File: src/rtl/twiddle_phase_gen_pkg.sv
// twiddle_phase_gen_pkg: shared phase constants and twiddle index map
package twiddle_phase_gen_pkg;
  localparam int PHASE_W = 8;
  localparam logic [PHASE_W-1:0] QUARTER_TURN = 8'd64;
  // Phase index of the twiddle for position p once inside the difference window
  function automatic logic [PHASE_W-1:0] tw_idx(input logic [7:0] p, input int n_log2, input int stage);
    return 8'((int'(p) & ((1 << (n_log2 - stage - 1)) - 1)) << (stage + 8 - n_log2));
  endfunction
endpackage

File: src/rtl/twiddle_phase_gen_if.sv
// twiddle_phase_gen_if: sample handshake in, phase words out
interface twiddle_phase_gen_if;
  import twiddle_phase_gen_pkg::*;
  logic sync;
  logic in_valid;
  logic in_ready;
  logic out_valid;
  logic out_ready;
  logic [PHASE_W-1:0] phi_re;
  logic [PHASE_W-1:0] phi_im;
  logic twiddle_en;
  logic frame_last;
  modport master(output sync, in_valid, out_ready, input in_ready, out_valid, phi_re, phi_im, twiddle_en, frame_last);
  modport slave(input sync, in_valid, out_ready, output in_ready, out_valid, phi_re, phi_im, twiddle_en, frame_last);
endinterface

File: src/rtl/twiddle_phase_gen.sv
// twiddle_phase_gen: per-sample LUT phase words and twiddle window for one SDF stage
module twiddle_phase_gen #(
  parameter int N_LOG2 = 8,
  parameter int STAGE = 0,
  parameter int PHASE_W = 8
) (
  input logic clk,
  input logic rst,
  twiddle_phase_gen_if.slave bus
);
  import twiddle_phase_gen_pkg::QUARTER_TURN;
  import twiddle_phase_gen_pkg::tw_idx;
  logic [N_LOG2-1:0] cnt, p;
  logic [PHASE_W-1:0] idx;
  logic accept, w;
  assign bus.in_ready = !bus.out_valid || bus.out_ready;
  assign accept = bus.in_valid && bus.in_ready;
  assign p = bus.sync ? '0 : cnt;
  // Upper half of each stride-L block is the difference branch
  assign w = p[N_LOG2-1-STAGE];
  assign idx = tw_idx(8'(p), N_LOG2, STAGE);
  always_ff @(posedge clk or posedge rst)
    if (rst) begin
      cnt <= '0;
      bus.out_valid <= 1'b0;
      bus.phi_re <= QUARTER_TURN;
      bus.phi_im <= '0;
      bus.twiddle_en <= 1'b0;
      bus.frame_last <= 1'b0;
    end else begin
      bus.out_valid <= accept || (bus.out_valid && !bus.out_ready);
      if (accept) begin
        cnt <= p + 1'b1;
        bus.phi_re <= w ? idx + QUARTER_TURN : QUARTER_TURN;
        bus.phi_im <= w ? -idx : '0;
        bus.twiddle_en <= w;
        bus.frame_last <= &p;
      end
    end
endmodule

File: src/flat_wrapper.sv
// flat-port wrapper written by rule: the top's interface ports become plain ports
module twiddle_phase_gen_flat import twiddle_phase_gen_pkg::QUARTER_TURN; import twiddle_phase_gen_pkg::tw_idx;
#(
  parameter int N_LOG2 = 8,
  parameter int STAGE = 0,
  parameter int PHASE_W = 8
)
  (clk, rst, bus_sync, bus_in_valid, bus_out_ready, bus_in_ready, bus_out_valid, bus_phi_re, bus_phi_im, bus_twiddle_en, bus_frame_last);
  twiddle_phase_gen_if bus_i ();
  input logic clk;
  input logic rst;
  input wire logic [$bits(bus_i.sync)-1:0] bus_sync;
  input wire logic [$bits(bus_i.in_valid)-1:0] bus_in_valid;
  input wire logic [$bits(bus_i.out_ready)-1:0] bus_out_ready;
  output wire logic [$bits(bus_i.in_ready)-1:0] bus_in_ready;
  output wire logic [$bits(bus_i.out_valid)-1:0] bus_out_valid;
  output wire logic [$bits(bus_i.phi_re)-1:0] bus_phi_re;
  output wire logic [$bits(bus_i.phi_im)-1:0] bus_phi_im;
  output wire logic [$bits(bus_i.twiddle_en)-1:0] bus_twiddle_en;
  output wire logic [$bits(bus_i.frame_last)-1:0] bus_frame_last;
  assign bus_i.sync = bus_sync;
  assign bus_i.in_valid = bus_in_valid;
  assign bus_i.out_ready = bus_out_ready;
  assign bus_in_ready = bus_i.in_ready;
  assign bus_out_valid = bus_i.out_valid;
  assign bus_phi_re = bus_i.phi_re;
  assign bus_phi_im = bus_i.phi_im;
  assign bus_twiddle_en = bus_i.twiddle_en;
  assign bus_frame_last = bus_i.frame_last;
  twiddle_phase_gen #(.N_LOG2(N_LOG2), .STAGE(STAGE), .PHASE_W(PHASE_W)) u_core (.clk(clk), .rst(rst), .bus(bus_i));
endmodule
File: config.mk
export PLATFORM = ihp-sg13g2
export DESIGN_NAME = twiddle_phase_gen_flat
export DESIGN_NICKNAME = d
export VERILOG_FILES = /design/src/rtl/twiddle_phase_gen_pkg.sv /design/src/rtl/twiddle_phase_gen_if.sv /design/src/rtl/twiddle_phase_gen.sv /design/src/flat_wrapper.sv
export SDC_FILE = /design/constraint.sdc
export NUM_CORES = 1
export LEC_CHECK = 0
export BUFFER_PORTS_ARGS = -buffer_cell sg13g2_buf_2
export CAP_MARGIN = 20
export CORE_UTILIZATION = 26
export DETAILED_ROUTE_END_ITERATION = 16
export PLACE_DENSITY_LB_ADDON = 0.1
export SKIP_LAST_GASP = 1
export SYNTH_ARGS = -nofsm -noshare
export SYNTH_HDL_FRONTEND = slang
export SYNTH_SLANG_ARGS = --single-unit
File: constraint.sdc
create_clock -name clk -period 1.77 [get_ports clk]
set_input_delay 0.177 -clock clk [delete_from_list [all_inputs] [get_ports clk]]
set_output_delay 0.177 -clock clk [all_outputs]
set_load 0.02 [all_outputs]
==> qor.csv, run 1 <==
stage,metric,value,unit
clock_tree,clk sinks,26,
setup_path,crit path kind,flip-flop to flip-flop,
setup_path,reg2reg end,u_core.cnt[6]$_DFFE_PP0P_,
setup_path,crit-path cells,nor2b_2 > inv_1 > nand2_1 > buf_1 > nor4_1 > a21o_1,
timing,Final Hold Vio Count,0,
timing,Final Max Tran Viols,0,
clock_tree,Post-CTS Setup Bufs,0,
route,DRT iter0 DRCs,103,
clock_tree,Post-CTS Resized,0,
placement,Setup WS pre-CTS,0.6217,ns
setup_path,CP Max Fanout,8,
timing,Clock Skews,0.007668,ns
route,Remaining DRCs,0,
floorplan,core area,0.008448,mm^2
power,maximum vdd drop,0.003586,V
min_path,hold endpoint,u_core.cnt[3]$_DFFE_PP0P_,
timing,Rel. slew slack,88.47,%
clock_tree,hold_buf cts,0,
final_layout,Antenna Cells,0,
route,Metal4 Wirelength,20,um
setup_path,FF-to-FF setup slack,0.63,ns
clock_tree,Skew-Pair Late Insertion Delay,0.20,ns
logic_synthesis,largest cells by area after synthesis,"dfrbpq_1 56%, o21ai_1 10%, nand2_1 6.4%",
logic_synthesis,"Avg Cell Area, Syn",17.05,um^2
floorplan,I/O pins,25,
logic_synthesis,post-synth top area share,56.16,%
floorplan,effective utilization at floorplan,26.85,%
placement,dpl hpwl,3149,um
logic_synthesis,post-synthesis sequential area ratio,56.16,%
route,wl on Metal2,2099,um
route,Final ANT Viol Nets,0,
setup_path,crit start category,flip-flop,
outcome,status,"finished, final reports clean",
logic_synthesis,post-synth top area cell,dfrbpq_1,
min_path,Hold Path Stages,2,
global_routing,grt ovf,0,
placement,routability cong.,0.4847,
placement,Inst Count DP,160,
setup_path,CP Capture Type,flip-flop,
route,Total Routed Length,4194,um
power,Pleak,375.8,nW
logic_synthesis,Netlist cell types,25,
final_layout,P&R area growth vs syn,12.40,%
global_routing,first-pass GRT wire length,6580,um
timing,Setup TNS Final,0,ns
route,Via Count,974,
setup_path,slowest CP cell,nand2_1,
timing,fin crit period,1.138,ns
setup_path,Slowest Stage Delay on Critical Path,0.20,ns
final_layout,Final Util,30.18,%
setup_path,worst path arrival time,1.22,ns
clock_tree,Max Root-Sink Buffers,2,
power,power density over the cells,484.3,mW/mm^2
timing,RSZ-0062 raised after global routing,no,
timing,final cycle utilization of the critical path,64.30,%
clock_tree,TritonCTS clock tree,built,
route,Top Metal Used,Metal4,
floorplan,die height,128.4,um
route,routed wl Metal3,2074,um
clock_tree,"Reg clk slew, reported paths",0.05,ns
global_routing,pin count of the biggest net entering global routing,9,
final_layout,final net count,172,
timing,max-fanout violation count,0,
final_layout,most frequent cells in the layout,"26 x o21ai_1, 26 x dfrbpq_1, 24 x buf_2",
timing,"Worst Setup Slack, final",0.6319,ns
logic_synthesis,synth warn,1,
flow_run,Max Cap Violations,0,
min_path,Hold Crit Start,bus_sync,
setup_path,R2R cell count,6,
logic_synthesis,Syn Nets,138,
setup_path,worst r2r src,u_core.bus.out_valid$_DFF_PP0_,
floorplan,row count,24,
logic_synthesis,Syn Inst Count,133,
placement,Port Buffer Count,24,
timing,Fmax,878.6,MHz
route,drt first pass iters,4,
final_layout,share of layout cells above drive strength 1,19.76,%
min_path,Hold Crit Class,input pin to flip-flop,
clock_tree,H-tree levels,2,
clock_tree,CTS root buffer,buf_4,
logic_synthesis,Post-Syn Area,0.002268,mm^2
global_routing,Total GRT Usage,3.762,%
floorplan,Die Wd,128.4,um
timing,Least-Margin Pin Slew,0.2891,ns
global_routing,initial antenna violation count,0,
route,vias per cell,5.832,
final_layout,non-filler instance count after layout,167,
floorplan,die area,0.01649,mm^2
setup_path,critical path required time,1.85,ns
timing,Min Hold Slack,0.1459,ns
route,wire length per cell,25.11,um
floorplan,num tapcells,0,
clock_tree,CTS buffer count,5,
timing,final setup fails,0,
global_routing,vias in the first global route,1022,
logic_synthesis,Synth Register Bits,26,
==> routing by layer <==
layer / up-vias / track usage (%)
Metal5: - / 0
Metal3: 6 / 6.491
Metal1: 534 / -
Metal4: 0 / 0
Metal2: 434 / 8.802
==> final cells by class <==
cell class / instances / area [um^2]
repair buffers: 35 / 297.6
clock inverters: 2 / 10.89
multi-input cells: 86 / 823.7
inverters: 13 / 70.76
flip-flops and latches: 26 / 1274
clock buffers: 5 / 72.58
fillers: 580 / 5899
==> critical path: cells and delay by family (launching register included) <==
family          cells  cell delay [ns]
buf+inv             2             0.26
simple gates        3             0.47
flops               1             0.19
compound gates      1             0.10
==> cell usage after synthesis (all sizes together) <==
master,count
nor2,4
a21o,6
nand3,4
buf,8
inv,13
and4,1
a22oi,1
nand4,2
nand2b,4
a21oi,3
dfrbpq,26
o21ai,26
xor2,2
nand2,20
nor2b,3
xnor2,2
nor4,3
nor3,4
or4,1
==> power breakdown <==
group	total [W]	internal (W)	switching, W
logic	0.000147	0.0000576	0.0000889
registers	0.000851	0.000828	0.0000229
clock network	0.000237	0.000108	0.000129
total	0.00123	0.000994	0.000241
==> flip-flops by register name, summed over array words and instances (netlist names) <==
signal,cells
u_core.bus.phi_im,8
u_core.cnt,8
u_core.bus.phi_re,7
u_core.bus.frame_last,1
u_core.bus.out_valid,1
u_core.bus.twiddle_en,1
==> logic make-up (layout without fill, tap and decap cells) <==
family	after synthesis	in the layout	share of synthesized area [%]
AO/OA/AOI/OAI	36	36	15.44
flip-flops	26	26	56.16
buffers and inverters	21	55	7.520
XOR/XNOR	4	4	2.560
AND/OR/NAND/NOR	46	46	18.32
==> stage by stage <==
step	area, um^2	power, W
after CTS	2549	0.001246
after global routing	2549	0.001290
after floorplan	2268	0.0009751
after global placement	2466	0.001011
final	2549	0.001235
after detailed placement	2466	0.001008
==> how the worst max path moves through the flow <==
| stage | startpoint | slack (ns) | end |
|---|---|---|---|
| floorplan | u_core.bus.out_valid$_DFF_PP0_ | 0.75 | u_core.cnt[7]$_DFFE_PP0P_ |
| global placement | bus_out_ready | 0.64 | u_core.cnt[7]$_DFFE_PP0P_ |
| detailed placement | bus_out_ready | 0.62 | u_core.cnt[6]$_DFFE_PP0P_ |
| CTS | u_core.bus.out_valid$_DFF_PP0_ | 0.62 | u_core.cnt[6]$_DFFE_PP0P_ |
| global route | u_core.bus.out_valid$_DFF_PP0_ | 0.50 | u_core.cnt[6]$_DFFE_PP0P_ |
| finish | u_core.bus.out_valid$_DFF_PP0_ | 0.63 | u_core.cnt[6]$_DFFE_PP0P_ |
Power figures use the tool's default switching activity.
==> run 2: changes to the inputs <==
- ABC_AREA: default -> 1
- clock period: 1.77 -> 1.1 ns (I/O delays scaled with it)
==> run 2 against run 1 <==
Net effect:
- die area decreased by 1.9%
- first-iteration DRC count is 64% lower
- total power up 50%
- core utilization is 1.2 points higher
- largest power group unchanged
- clock skew shrank 0.0015 ns
- clock power grew 59%
- critical endpoint is now u_core.cnt[7]$_DFFE_PP0P_
- largest cell class unchanged
- area after synthesis is 2.6% lower
==> qor.csv, run 2 <==
stage,metric,value,unit
outcome,status,"finished, final reports clean",
global_routing,vias in the first global route,1085,
clock_tree,Skew-Pair Late Insertion Delay,0.20,ns
placement,dpl hpwl,3149,um
setup_path,worst path arrival time,1.06,ns
final_layout,Final Util,31.39,%
floorplan,effective utilization at floorplan,26.57,%
clock_tree,"Reg clk slew, reported paths",0.05,ns
logic_synthesis,Syn Inst Count,133,
final_layout,non-filler instance count after layout,176,
route,Total Routed Length,3955,um
route,vias per cell,5.455,
power,Sw Ratio,16.81,%
final_layout,Largest regs,"u_core.bus.phi_im (8), u_core.cnt (8), u_core.bus.phi_re (7)",
logic_synthesis,Post-Syn Area,0.002210,mm^2
logic_synthesis,post-synth top area share,57.64,%
final_layout,Antenna Cells,0,
final_layout,share of layout cells above drive strength 1,27.27,%
setup_path,crit path kind,flip-flop to flip-flop,
power,power density over the cells,708.4,mW/mm^2
floorplan,row count,24,
power,Int Pwr,0.001538,W
clock_tree,CTS root buffer,buf_4,
logic_synthesis,synth warn,1,
logic_synthesis,Synth top cells by count,"26 x dfrbpq_1, 23 x nand2_1, 20 x o21ai_1",
route,Final ANT Viol Nets,0,
logic_synthesis,largest cells by area after synthesis,"dfrbpq_1 58%, o21ai_1 8.2%, nand2_1 7.6%",
timing,Setup TNS Final,0,ns
route,Via Count,960,
power,Sequential Power Share,71.8,%
final_layout,"most common cell after layout, fill and taps aside",buf_2,
flow_run,Max Cap Violations,0,
floorplan,core area,0.008317,mm^2
logic_synthesis,Synth Register Bits,26,
floorplan,die area,0.01618,mm^2
clock_tree,TritonCTS clock tree,built,
timing,final cycle utilization of the critical path,89.24,%
setup_path,crit start category,flip-flop,
floorplan,die height,127.2,um
power,NetSw,0.0003109,W
timing,max-fanout violation count,0,
timing,final setup fails,0,
route,Remaining DRCs,0,
logic_synthesis,Netlist cell types,24,
timing,Least-Margin Pin Slew,0.1649,ns
setup_path,slowest CP cell,dfrbpq_1,
timing,Rel. slew slack,93.42,%
route,DRT iter0 DRCs,37,
clock_tree,H-tree levels,2,
placement,Port Buffer Count,24,
logic_synthesis,most numerous cell in the Yosys netlist,dfrbpq_1,
setup_path,largest delay contributor family on the critical path,simple AND/OR/NAND/NOR gates,
timing,"Worst Setup Slack, final",0.1184,ns
min_path,Hold Crit Class,input pin to flip-flop,
logic_synthesis,Syn Nets,138,
global_routing,Total GRT Usage,3.726,%
power,Pleak,365.5,nW
final_layout,P&R area growth vs syn,18.14,%
placement,Setup WS pre-CTS,0.1106,ns
clock_tree,Max Root-Sink Buffers,2,
global_routing,first-pass GRT wire length,6472,um
logic_synthesis,post-synth top area cell,dfrbpq_1,
timing,RSZ-0062 raised after global routing,no,
timing,fin crit period,0.9816,ns
setup_path,CP Max Fanout,3,
power,Clock Power Share,20.4,%
route,drt first pass iters,4,
placement,routability cong.,0.4634,
floorplan,I/O pins,25,
logic_synthesis,"Avg Cell Area, Syn",16.62,um^2
route,wire length per cell,22.47,um
final_layout,most frequent cells in the layout,"26 x buf_2, 25 x dfrbpq_1, 23 x nand2_1",
setup_path,crit-path cells,nor2b_2 > nand3_1 > buf_2 > nor3_2 > nand2_2 > xor2_1,
clock_tree,hold_buf cts,0,
global_routing,grt ovf,0,
setup_path,CP Capture Type,flip-flop,
logic_synthesis,post-synthesis sequential area ratio,57.64,%
global_routing,initial antenna violation count,0,
setup_path,critical path required time,1.18,ns
clock_tree,CTS buffer count,5,
timing,Final Max Tran Viols,0,
timing,Clock Skews,0.006130,ns
setup_path,Worst Path Buf+Inv,1,
final_layout,final net count,181,
placement,Inst Count DP,168,
clock_tree,clk sinks,26,
floorplan,num tapcells,0,
power,combinational share of power,7.9,%
floorplan,Die Wd,127.2,um
setup_path,Slowest Stage Delay on Critical Path,0.21,ns
logic_synthesis,most common flop cell mapped by yosys,dfrbpq_1,
power,maximum vdd drop,0.003439,V
timing,Final Hold Vio Count,0,
global_routing,pin count of the biggest net entering global routing,9,
power,Total Power,0.001850,W
timing,Fmax,1019,MHz
[run 2: cell count changes after synthesis, sizes merged, moves of 4 or more]
cell / change
nand2: +4
nor2: +6
a21o: -4
inv: +6
o21ai: -6
buf: -4
[run 2: repair_timing]
action                     CTS  global route
gates resized for setup      0             1
setup buffers                0             1
setup endpoints to repair    0             3
[run 2: through the flow]
stage | cell area [um^2] | hold slack [ns]
floorplan | 2210 | 0.2068
global placement | 2517 | 0.2807
detailed placement | 2517 | 0.2815
CTS | 2600 | 0.06847
global route | 2611 | 0.06968
finish | 2611 | 0.07757
[run 2: logic make-up after synthesis]
kind of cell           count (synthesis)  share of synthesized area, %
flip-flops                            26                         57.64
AO/OA/AOI/OAI                         27                         11.66
buffers and inverters                 23                         7.225
XOR/XNOR                               3                         1.970
AND/OR/NAND/NOR                       54                         21.51
[run 2: worst paths after layout]
kind	start	end	slack (ns)	cells after the start
min	bus_in_valid	u_core.bus.out_valid$_DFF_PP0_	0.08	2
min in group asynchronous	rst	u_core.bus.phi_re[3]$_DFFE_PP0P_	0.23	2
min reg2reg	u_core.bus.phi_im[1]$_DFFE_PP0P_	u_core.bus.phi_im[1]$_DFFE_PP0P_	0.29	2
max	u_core.cnt[3]$_DFFE_PP0P_	u_core.cnt[7]$_DFFE_PP0P_	0.12	6
max reg2reg	u_core.cnt[3]$_DFFE_PP0P_	u_core.cnt[7]$_DFFE_PP0P_	0.12	6
max in group asynchronous	rst	u_core.bus.phi_im[3]$_DFFE_PP0P_	0.58	4
[run 2: power by group through the flow]
| stage | clock network (W) | registers (W) | logic [W] |
|---|---|---|---|
| floorplan | 0 | 0.00134 | 0.000102 |
| global placement | 0 | 0.00134 | 0.000149 |
| detailed placement | 0 | 0.00134 | 0.000147 |
| CTS | 0.000395 | 0.00132 | 0.000148 |
| global route | 0.000432 | 0.00133 | 0.000166 |
| finish | 0.000377 | 0.00133 | 0.000145 |
[run 2: final cells by class]
| class | instances | area, um^2 |
|---|---|---|
| fillers | 563 | 5706 |
| flip-flops and latches | 26 | 1276 |
| multi-input cells | 84 | 776.6 |
| repair buffers | 40 | 361.1 |
| inverters | 19 | 114.3 |
| clock buffers | 5 | 72.58 |
| clock inverters | 2 | 10.89 |
[run 2: routing by layer]
layer | up-vias | wire [um] | GRT usage, %
Metal1 | 532 | - | -
Metal2 | 422 | 2022 | 8.729
Metal3 | 6 | 1896 | 6.423
Metal4 | 0 | 36 | 0
Metal5 | - | 0 | 0
